==> config.mk <==
export PLATFORM = asap7
export DESIGN_NAME = piso_serializer
export DESIGN_NICKNAME = d
export VERILOG_FILES = /design/src/rtl/piso_serializer.sv
export SDC_FILE = /design/constraint.sdc
export NUM_CORES = 1
export LEC_CHECK = 0
export BUFFER_PORTS_ARGS = -buffer_cell BUFx2_ASAP7_75t_R
export CAP_MARGIN = 20
export CORE_MARGIN = 1
export CORE_UTILIZATION = 40
export CORNER = BC
export CTS_CLUSTER_SIZE = 12
export DETAILED_ROUTE_END_ITERATION = 7
export PLACE_DENSITY = 0.61
export SLEW_MARGIN = 10
export SYNTH_ARGS = -nofsm -noshare
export SYNTH_HDL_FRONTEND = slang
export SYNTH_SLANG_ARGS = --single-unit
==> constraint.sdc <==
# times in ps, capacitances in fF
create_clock -name clk -period 191 [get_ports clk]
set_clock_uncertainty 15 [all_clocks]
set_input_delay 9.55 -clock clk [delete_from_list [all_inputs] [get_ports clk]]
set_output_delay 9.55 -clock clk [all_outputs]
set_load 1 [all_outputs]
==> src/rtl/piso_serializer.sv <==
// piso_serializer: parallel-in serial-out transmitter with valid/ready load and MSB/LSB-first order
module piso_serializer #(
    parameter int WIDTH        = 4,
    parameter int CLKS_PER_BIT = 1
) (
    input  logic             clk,
    input  logic             reset,
    input  logic             load_valid,
    output logic             load_ready,
    input  logic [WIDTH-1:0] data_in,
    input  logic             dir_in,
    input  logic             shift_en,
    output logic             serial_out,
    output logic             shift_valid,
    output logic             busy,
    output logic             done
);
    localparam int BW = $clog2(WIDTH);
    localparam int CW = CLKS_PER_BIT > 1 ? $clog2(CLKS_PER_BIT) : 1;
    localparam logic [BW-1:0] LAST_BIT = BW'(WIDTH - 1);
    localparam logic [CW-1:0] LAST_CLK = CW'(CLKS_PER_BIT - 1);

    typedef enum logic {IDLE, SHIFT} state_t;

    state_t          state, state_nx;
    logic [WIDTH-1:0] sreg, sreg_nx;
    logic            dir, dir_nx;
    logic [BW-1:0]   bit_cnt, bit_cnt_nx;
    logic [CW-1:0]   clk_cnt, clk_cnt_nx;
    logic            done_nx;
    logic            advance;

    always_ff @(posedge clk or posedge reset) begin
        if (reset) begin
            state   <= IDLE;
            sreg    <= '0;
            dir     <= 1'b0;
            bit_cnt <= '0;
            clk_cnt <= '0;
            done    <= 1'b0;
        end else begin
            state   <= state_nx;
            sreg    <= sreg_nx;
            dir     <= dir_nx;
            bit_cnt <= bit_cnt_nx;
            clk_cnt <= clk_cnt_nx;
            done    <= done_nx;
        end
    end

    // advance is the edge at which the current bit period ends
    assign advance = (state == SHIFT) && shift_en && (clk_cnt == LAST_CLK);

    always_comb begin
        state_nx   = state;
        sreg_nx    = sreg;
        dir_nx     = dir;
        bit_cnt_nx = bit_cnt;
        clk_cnt_nx = clk_cnt;
        done_nx    = 1'b0;
        if (state == IDLE && load_valid) begin
            state_nx   = SHIFT;
            sreg_nx    = data_in;
            dir_nx     = dir_in;
            bit_cnt_nx = '0;
            clk_cnt_nx = '0;
        end else if (state == SHIFT && shift_en) begin
            clk_cnt_nx = advance ? '0 : clk_cnt + 1'b1;
            if (advance) begin
                sreg_nx    = dir ? sreg << 1 : sreg >> 1;
                bit_cnt_nx = bit_cnt == LAST_BIT ? '0 : bit_cnt + 1'b1;
                state_nx   = bit_cnt == LAST_BIT ? IDLE : SHIFT;
                done_nx    = bit_cnt == LAST_BIT;
            end
        end
    end

    assign load_ready  = state == IDLE;
    assign busy        = state == SHIFT;
    assign shift_valid = state == SHIFT;
    assign serial_out  = (state == SHIFT) && (dir ? sreg[WIDTH-1] : sreg[0]);
endmodule
==> out/results.tsv, run 1 <==
stage	metric	value	unit
synth	sequential share of the synthesized area	50.0	%
synth	Unique masters post-synth	19	
place	post-place setup slack	30.2	ps
worst_hold_path	Hold WC Path Type	input port to asynchronous set/reset pin	
place	Placed Cells	103	
route	vias per inst	5.13	
route	Iter 0 DRT Violations	15	
floorplan	std cell rows	15	
synth	Post-Syn Area	7.58	sq um
finish	Post-Layout Cell Count	120	
floorplan	chip width	6.35	microns
sta	headroom to the max-slew limit	80.3	%
global_routing	largest net degree at the start of global routing	11	
route	DRC	0	
place	port buffer count	13	
sta	setup TNS	0	ps
critical_path	CP max FO	6	
cts	post-CTS setup buffer count	0	
cts	root buf cell	BUFx2	
critical_path	Worst setup EP type	output pin	
flow_run	max_cap viols	0	
cts	clk sinks	10	
finish	Area Overhead vs Synth	44.6	%
sta	fin crit share	87.7	%
critical_path	Crit Path Class	flip-flop to output pin	
synth	main area contributors after synthesis	DFFASRHQNx1, INVx1, AND2x2, AND3x1, OA211x2	
cts	Hold Buf Count CTS	14	
synth	largest area contributor in the netlist	DFFASRHQNx1	
cts	clock buffer depth	2	
synth	cells after synthesis	52	
place	half-perimeter wire length after placement	99.2	microns
finish	n_diodes	0	
finish	Post-Layout Inst Area	11.0	sq um
synth	post-synth top area share	50.0	%
floorplan	DIE HEIGHT	6.35	microns
critical_path	arrival time worst endpoint	143	ps
cts	total clock buffers created by CTS	3	
sta	f_max	5970	MHz
place	placed cell area	9.72	sq um
sta	RSZ-0062 raised after global routing	false	
power	LEAKAGE	5.23	nW
power	power per cell area	36400	nW/um^2
critical_path	CP required	166	ps
global_routing	gr ovfl total	0	
critical_path	Worst setup SP type	flip-flop	
floorplan	Placeable Area	17.5	sq um
sta	final worst path period need	167	ps
sta	fin worst setup slack	23.5	ps
finish	most common cell after layout, fill and taps aside	BUFx2	
finish	most frequent cells in the layout	BUFx2, DFFASRHQNx1, TIEHIx1	
power	Peak VDD IR	8.84	mV
place	gpl congestion	0.482	
finish	share of cells above drive strength 1	47.8	%
route	Initial DRT Pass Iterations	2	
power	Power, Total	0.399	mW
route	total wire length	142	microns
global_routing	first-pass GRT wire length	243	microns
floorplan	die area	40.4	sq um
status	outcome	finished, final reports clean	
floorplan	Initial Utilization	43.3	%
synth	yosys warns	1	
route	Via Count	615	
sta	max-slew violation count	0	
route	Avg WL per Cell	1.18	microns
cts	# resized after CTS	0	
sta	Final setup viols	0	
sta	worst slew pin tran	63.2	ps
sta	final hold vios	0	
route	ANT nets after route	0	
sta	Hold WS	0.839	ps
finish	Layout Nets	101	
global_routing	vias in the first global route	588	
cts	Clock Latency Late Sink	29	ps
finish	Core Util, Final	62.7	%
cts	Reg clk slew, reported paths	14	ps
cts	TritonCTS clock tree	built	
synth	#FFs+latches synth	10	
synth	Avg Inst Size Synth	0.146	sq um
floorplan	# IOs	14	
global_routing	Total Routing Usage GR	4.75	%
cts	H-tree levels	1	
==> cell type report <==
type	count	area (sq um)
well taps	30	0.875
clock buffers	3	0.219
repair buffers	27	1.97
multi-input cells	30	3.19
flip-flops and latches	10	3.79
tie cells	10	0.437
inverters	10	0.481
fillers	102	6.53
==> worst max-delay path, cell delays in order, from the launching register on <==
cell and delay (ps):
DFFASRHQNx1 61, INVx4 11, OA211x2 27, BUFx2 14
==> cells in the mapped netlist, drive strengths merged <==
| library cell | n |
|---|---|
| AO221 | 2 |
| OAI21 | 1 |
| AND2 | 4 |
| NOR2 | 2 |
| NAND2 | 3 |
| OA211 | 3 |
| OR2 | 1 |
| INV | 10 |
| AOI221 | 1 |
| AO21 | 2 |
| XNOR2 | 1 |
| OA21 | 2 |
| AND3 | 5 |
| BUF | 1 |
| TIEHI | 1 |
| OR3 | 3 |
| DFFASRHQN | 10 |
==> worst paths after layout <==
kind	slack [ps]	start	cells after the start	end
max	24	busy$_DFFE_PP0P_	3	serial_out
min	0.8	reset	4	bit_cnt[1]$_DFFE_PP0P_
max reg2reg	26	busy$_DFFE_PP0P_	4	bit_cnt[0]$_DFFE_PP0P_
min reg2reg	34	bit_cnt[1]$_DFFE_PP0P_	2	bit_cnt[1]$_DFFE_PP0P_
max in group asynchronous	147	reset	4	dir$_DFFE_PP0P_
min in group clk	2	dir_in	4	dir$_DFFE_PP0P_
==> metal layers <==
layer	track usage (%)	part of all wire, %	routed length [microns]	up-vias
M1	-	-	-	238
M2	10.2	42	59	323
M3	8.44	44	62	41
M4	1.24	6.3	9	13
M5	3.69	7.0	10	0
M6	0	0	0	0
M7	0	0	0	-
==> flip-flops by register name, indices dropped and copies added (netlist names) <==
signal	flops
bit_cnt	2
sreg	4
dir	1
done	1
busy	1
clk_cnt	1
==> cell families (layout without fill, tap and decap cells) <==
kind of cell              count (synthesis)  count (layout)  synth area share [%]
and+or+nand+nor                          18              18                  22.3
AOI/OAI and AO/OA                        11              11                  17.7
buffers and inverters                    11              40                  7.31
DFF                                      10              10                  50.0
other                                     1              10                 0.577
xor gates and xnor gates                  1               1                  2.12
==> power by group <==
group | total (mW) | internal [mW] | switching [mW]
clock | 0.0476 | 0.0212 | 0.0264
sequential | 0.162 | 0.124 | 0.0379
combinational | 0.189 | 0.113 | 0.0765
Power figures use the tool's default switching activity.
==> run 2, diff against run 1 <==
Settings changed: CELL_PAD_IN_SITES_DETAIL_PLACEMENT set to 1, CELL_PAD_IN_SITES_GLOBAL_PLACEMENT set to 2, CORE_UTILIZATION 40 to 33, PLACE_DENSITY 0.61 to 0.73, SETUP_SLACK_MARGIN set to 40.0.
==> run 2 against run 1 <==
Count of clock-buffer cells in the layout increased by 1. Wire length up 14%. Non-clock buffer count increased by 7. Sequential cell count is the same. Maximum frequency rose by 5.6%. Critical path depth increased by 1. Sequential share of layout area fell by 3.1 points. Via count grew 6.3%. Global-route usage up 0.28 points. Hold slack worse by 0.20 ps.
==> out/results.tsv, run 2 (synthesis results as in run 1) <==
stage	metric	value	unit
critical_path	r2r endpoint	done$_DFF_PP0_	
sta	f_max	6310	MHz
route	DRC	0	
critical_path	FF-to-FF path depth	4	
finish	n_diodes	0	
power	Peak VDD IR	9.12	mV
cts	H-tree levels	1	
finish	Largest regs	sreg: 4 flops, bit_cnt: 2 flops	
global_routing	gr ovfl total	0	
finish	Core Util, Final	55.1	%
critical_path	worst setup path startpoint	busy$_DFFE_PP0P_	
finish	share of cells above drive strength 1	55.1	%
critical_path	Crit Path Class	flip-flop to output pin	
place	half-perimeter wire length after placement	110	microns
sta	final worst path period need	159	ps
cts	TritonCTS clock tree	built	
route	ANT nets after route	0	
worst_hold_path	Hold WC Path Type	input port to asynchronous set/reset pin	
critical_path	arrival time worst endpoint	134	ps
sta	setup TNS	0	ps
finish	most frequent cells in the layout	BUFx2, DFFASRHQNx1, TIEHIx1	
finish	Largest register FFs	4	
critical_path	Worst setup EP type	output pin	
sta	final hold vios	0	
floorplan	# IOs	14	
sta	Hold WS	0.643	ps
critical_path	CP Capture Point	serial_out	
global_routing	Total Routing Usage GR	5.03	%
sta	Final setup viols	0	
floorplan	die area	46.1	sq um
sta	max-slew violation count	0	
cts	Clock Latency Late Sink	29	ps
critical_path	Reg2Reg Setup Slack	37	ps
finish	Layout Nets	108	
place	port buffer count	13	
finish	Most flops, register	sreg	
flow_run	max_cap viols	0	
critical_path	reg2reg start	busy$_DFFE_PP0P_	
critical_path	CP max FO	6	
global_routing	vias in the first global route	651	
sta	RSZ-0062 raised after global routing	true	
finish	Area Overhead vs Synth	58.6	%
floorplan	Initial Utilization	34.8	%
critical_path	CP required	166	ps
sta	fin crit share	83.0	%
route	Iter 0 DRT Violations	2	
route	Initial DRT Pass Iterations	3	
critical_path	Worst setup SP type	flip-flop	
cts	clock buffer depth	2	
global_routing	first-pass GRT wire length	273	microns
sta	worst slew pin tran	63.0	ps
floorplan	std cell rows	17	
cts	Reg clk slew, reported paths	14	ps
route	vias per inst	4.95	
power	LEAKAGE	6.20	nW
route	total wire length	162	microns
route	Via Count	654	
power	power per cell area	39100	nW/um^2
status	outcome	finished, final reports clean	
cts	root buf cell	BUFx2	
global_routing	largest net degree at the start of global routing	11	
floorplan	chip width	6.79	microns
cts	clk sinks	10	
cts	total clock buffers created by CTS	3	
place	gpl congestion	0.464	
floorplan	Placeable Area	21.8	sq um
floorplan	DIE HEIGHT	6.79	microns
sta	headroom to the max-slew limit	80.3	%
route	Avg WL per Cell	1.23	microns
finish	most common cell after layout, fill and taps aside	BUFx2	
## run 2: changes by cell type in the layout (fill, tap and decap cells not counted), sizes merged
cell  delta
BUF      +8
## run 2: layer usage
layer / global-route usage [%] / wire length, microns
M7: 0 / 0
M6: 0 / 0
M5: 3.90 / 11
M4: 2.00 / 16
M3: 9.02 / 72
M2: 10.1 / 61
## run 2: worst min path at each step
| stage | start | endpoint | slack [ps] | cells after the start |
|---|---|---|---|---|
| 2_1_floorplan | reset | bit_cnt[0]$_DFFE_PP0P_ | -7 | 1 |
| 3_3_place_gp | reset | sreg[3]$_DFFE_PP0P_ | 9 | 2 |
| 3_5_place_dp | reset | sreg[3]$_DFFE_PP0P_ | 9 | 2 |
| 4_1_cts | dir_in | dir$_DFFE_PP0P_ | 0.2 | 4 |
| 5_1_grt | dir_in | dir$_DFFE_PP0P_ | 0.03 | 4 |
| 6_report | reset | sreg[3]$_DFFE_PP0P_ | 0.6 | 4 |
## run 2: power by group
part	internal [mW]	switching, mW	leakage [nW]
Combinational	0.147	0.0963	4.76
Sequential	0.124	0.0300	1.16
Clock	0.0444	0.0281	0.283
Total	0.315	0.154	6.20
## run 2: stage by stage
step	setup WS [ps]	power, mW	std cells	cell area [sq um]
after global placement	30.0	0.349	107	9.84
after floorplan	33.5	0.311	61	7.98
after CTS	31.1	0.456	129	11.7
after detailed placement	28.9	0.349	107	9.84
final	32.5	0.470	132	12.0
after global routing	27.2	0.487	132	12.0
## run 2: area by class of cell
type	instances	area [sq um]
Tap cell	34	0.991
Clock buffer	4	0.394
Tie cell	10	0.437
Fill cell	161	9.78
Timing Repair Buffer	34	2.65
Sequential cell	10	3.79
Multi-Input combinational cell	30	3.27
Inverter	10	0.496
## run 2: repair_timing
action                     4_1_cts  5_1_grt
setup endpoints to repair       10       12
resized for setup                3        1
pin swaps                        3        5
setup buffers                    4        3
hold buffers                    14        0
hold endpoints to repair        19        0
## run 2: worst max-delay path, cell delays in order, from the launching register on
cell	delay, ps
DFFASRHQNx1	44
BUFx6f	17
INVx4	5
OA211x2	25
BUFx3	13
==> run 3, diff against run 2 <==
Settings changed: ABC_AREA set to 1, CORE_UTILIZATION 33 to 35, PLACE_DENSITY 0.73 to 0.75.
Clock period 191 ps to 153 ps, I/O delays scaled along.
==> run 3 against run 2 <==
The run now ends with negative setup slack unresolved. Synthesized cell count rose by 37%. Largest power group unchanged. Final area rose by 31%. Largest cell class is now multi-input gates. Highest routed layer unchanged. First-iteration DRC count rose to 13 times the previous value. Wire length rose by 27%. Critical path type unchanged.
==> out/results.tsv, run 3 <==
stage	metric	value	unit
finish	FILL cells	206	
finish	Area Overhead vs Synth	61.2	%
route	Avg WL per Cell	1.24	microns
synth	sequential share of the synthesized area	38.9	%
route	Initial DRT Pass Iterations	2	
finish	most common cell after layout, fill and taps aside	BUFx2	
global_routing	M2 Usage GRT	12.0	%
power	LEAKAGE	9.15	nW
sta	final worst path period need	171	ps
finish	n_diodes	0	
cts	Reg clk slew, reported paths	13	ps
status	violated checks	negative setup slack	
sta	max-slew violation count	0	
critical_path	CP required	130	ps
status	outcome	complete, but fails checks	
synth	Post-synth top cells	INVx1, DFFASRHQNx1, OAI21x1	
power	power per cell area	46300	nW/um^2
critical_path	arrival time worst endpoint	148	ps
sta	headroom to the max-slew limit	88.6	%
route	Iter 0 DRT Violations	25	
global_routing	Total Routing Usage GR	5.72	%
cts	TritonCTS clock tree	built	
synth	Post-Syn Area	9.74	sq um
sta	final hold vios	0	
synth	most used flip-flop cell after synthesis	DFFASRHQNx1	
global_routing	M4 Use GR	2.03	%
sta	f_max	5850	MHz
synth	FFs w/ async S/R, synth	100	%
synth	largest area contributor in the netlist	DFFASRHQNx1	
cts	Clock Latency Late Sink	29	ps
synth	post-synth top area share	38.9	%
worst_hold_path	Hold WC Path Type	input port to flip-flop	
sta	RSZ-0062 raised after global routing	true	
floorplan	Placeable Area	26.9	sq um
critical_path	Worst setup SP type	flip-flop	
finish	share of cells above drive strength 1	48.8	%
cts	H-tree levels	1	
cts	total clock buffers created by CTS	3	
critical_path	CP max FO	2	
cts	root buf cell	BUFx2	
place	post-place setup slack	4.17	ps
finish	most frequent cells in the layout	BUFx2, INVx1, BUFx6f	
flow_run	max_cap viols	0	
global_routing	vias in the first global route	791	
floorplan	DIE HEIGHT	7.28	microns
place	port buffer count	13	
sta	fin crit share	112	%
global_routing	M3 GRT Util	11.0	%
finish	Layout Nets	138	
floorplan	std cell rows	19	
critical_path	Crit Path Class	flip-flop to output pin	
sta	fin worst setup slack	-17.9	ps
cts	clk sinks	10	
place	gpl congestion	0.471	
global_routing	gr ovfl total	0	
finish	Largest regs	sreg: 4 flops, bit_cnt: 2 flops	
sta	worst slew pin tran	36.5	ps
sta	Final setup viols	13	
finish	Most flops, register	sreg	
route	total wire length	205	microns
synth	most frequent cell after synthesis	INVx1	
finish	register area	3.79	sq um
floorplan	die area	52.9	sq um
finish	multi-input gate area in the final layout	5.07	sq um
cts	clock buffer depth	2	
global_routing	Most Crowded Layer GR	M2	
floorplan	# IOs	14	
global_routing	largest net degree at the start of global routing	11	
synth	Unique masters post-synth	22	
route	DRC	0	
synth	Avg Inst Size Synth	0.137	sq um
floorplan	Initial Utilization	36.2	%
finish	Largest register FFs	4	
critical_path	Worst setup EP type	output pin	
place	half-perimeter wire length after placement	146	microns
synth	cells after synthesis	71	
floorplan	chip width	7.28	microns
route	vias per inst	4.75	
route	ANT nets after route	0	
synth	main area contributors after synthesis	DFFASRHQNx1, OAI21x1, NAND3x1, INVx1, NAND2x1	
synth	yosys warns	1	
route	Via Count	784	
power	Peak VDD IR	19.4	mV
global_routing	first-pass GRT wire length	362	microns
power	Power, Total	0.728	mW
synth	#FFs+latches synth	10	
==> run 3: final cells by class <==
cell class,instances,share of cell area [%]
multi-input combinational,42,32.3
timing repair buffer,45,26.9
sequential,10,24.1
tap,38,7.06
inverter,17,5.39
tie,10,2.79
clock buffer,3,1.39
==> run 3: what timing repair did <==
action,in CTS,in global routing
pin swaps,2,5
hold endpoints to repair,17,0
hold buffers,16,0
gates cloned,1,0
setup endpoints to repair,14,15
setup buffers,4,4
gates resized for setup,15,7
==> run 3: worst paths after layout <==
check	startpoint	end	slack [ps]	depth (start not counted)
min reg2reg	sreg[1]$_DFFE_PP0P_	sreg[0]$_DFFE_PP0P_	38	3
min	shift_en	clk_cnt$_DFFE_PP0P_	2	4
min in group asynchronous	reset	bit_cnt[1]$_DFFE_PP0P_	3	5
max	busy$_DFFE_PP0P_	serial_out	-18	6
max in group asynchronous	reset	sreg[3]$_DFFE_PP0P_	108	5
max reg2reg	busy$_DFFE_PP0P_	done$_DFF_PP0_	-15	6
==> run 3: power breakdown <==
part | switching (mW) | internal, mW
Sequential | 0.0193 | 0.135
Combinational | 0.243 | 0.270
Clock | 0.0335 | 0.0264
==> run 3: cells by family after synthesis <==
| group | after synthesis | share of synthesized area (%) |
|---|---|---|
| XOR/XNOR | 2 | 3.44 |
| AND/OR/NAND/NOR | 24 | 29.2 |
| buffers and inverters | 19 | 10.6 |
| other | 1 | 0.449 |
| AO/OA/AOI/OAI | 15 | 17.4 |
| flip-flops | 10 | 38.9 |
==> run 3: per-layer routing <==
| layer | up-vias | routed length (microns) |
|---|---|---|
| M6 | 0 | 0 |
| M4 | 14 | 8 |
| M3 | 27 | 104 |
| M5 | 0 | 9 |
| M2 | 423 | 81 |
| M7 | - | 0 |
| M1 | 320 | - |
==> run 3: stage by stage <==
step           TNS, ps  hold WS (ps)  instances  cell area (sq um)  utilization [%]
5_1_grt           -226          1.31        165               15.7             58.4
2_1_floorplan     -114         -9.25         80               10.2                -
4_1_cts           -101          2.80        161               15.1             56.3
3_5_place_dp         0          7.15        137               12.8             47.6
3_3_place_gp         0          7.38        137               12.8             47.6
6_report          -166          2.36        165               15.7             58.4
==> run 3: worst max-delay path: stages (launching register included) <==
cell	delay (ps)
DFFASRHQNx1	42
BUFx6f	17
INVx6	5
BUFx6f	10
OA21x2	16
OA21x2	16
BUFx3	12
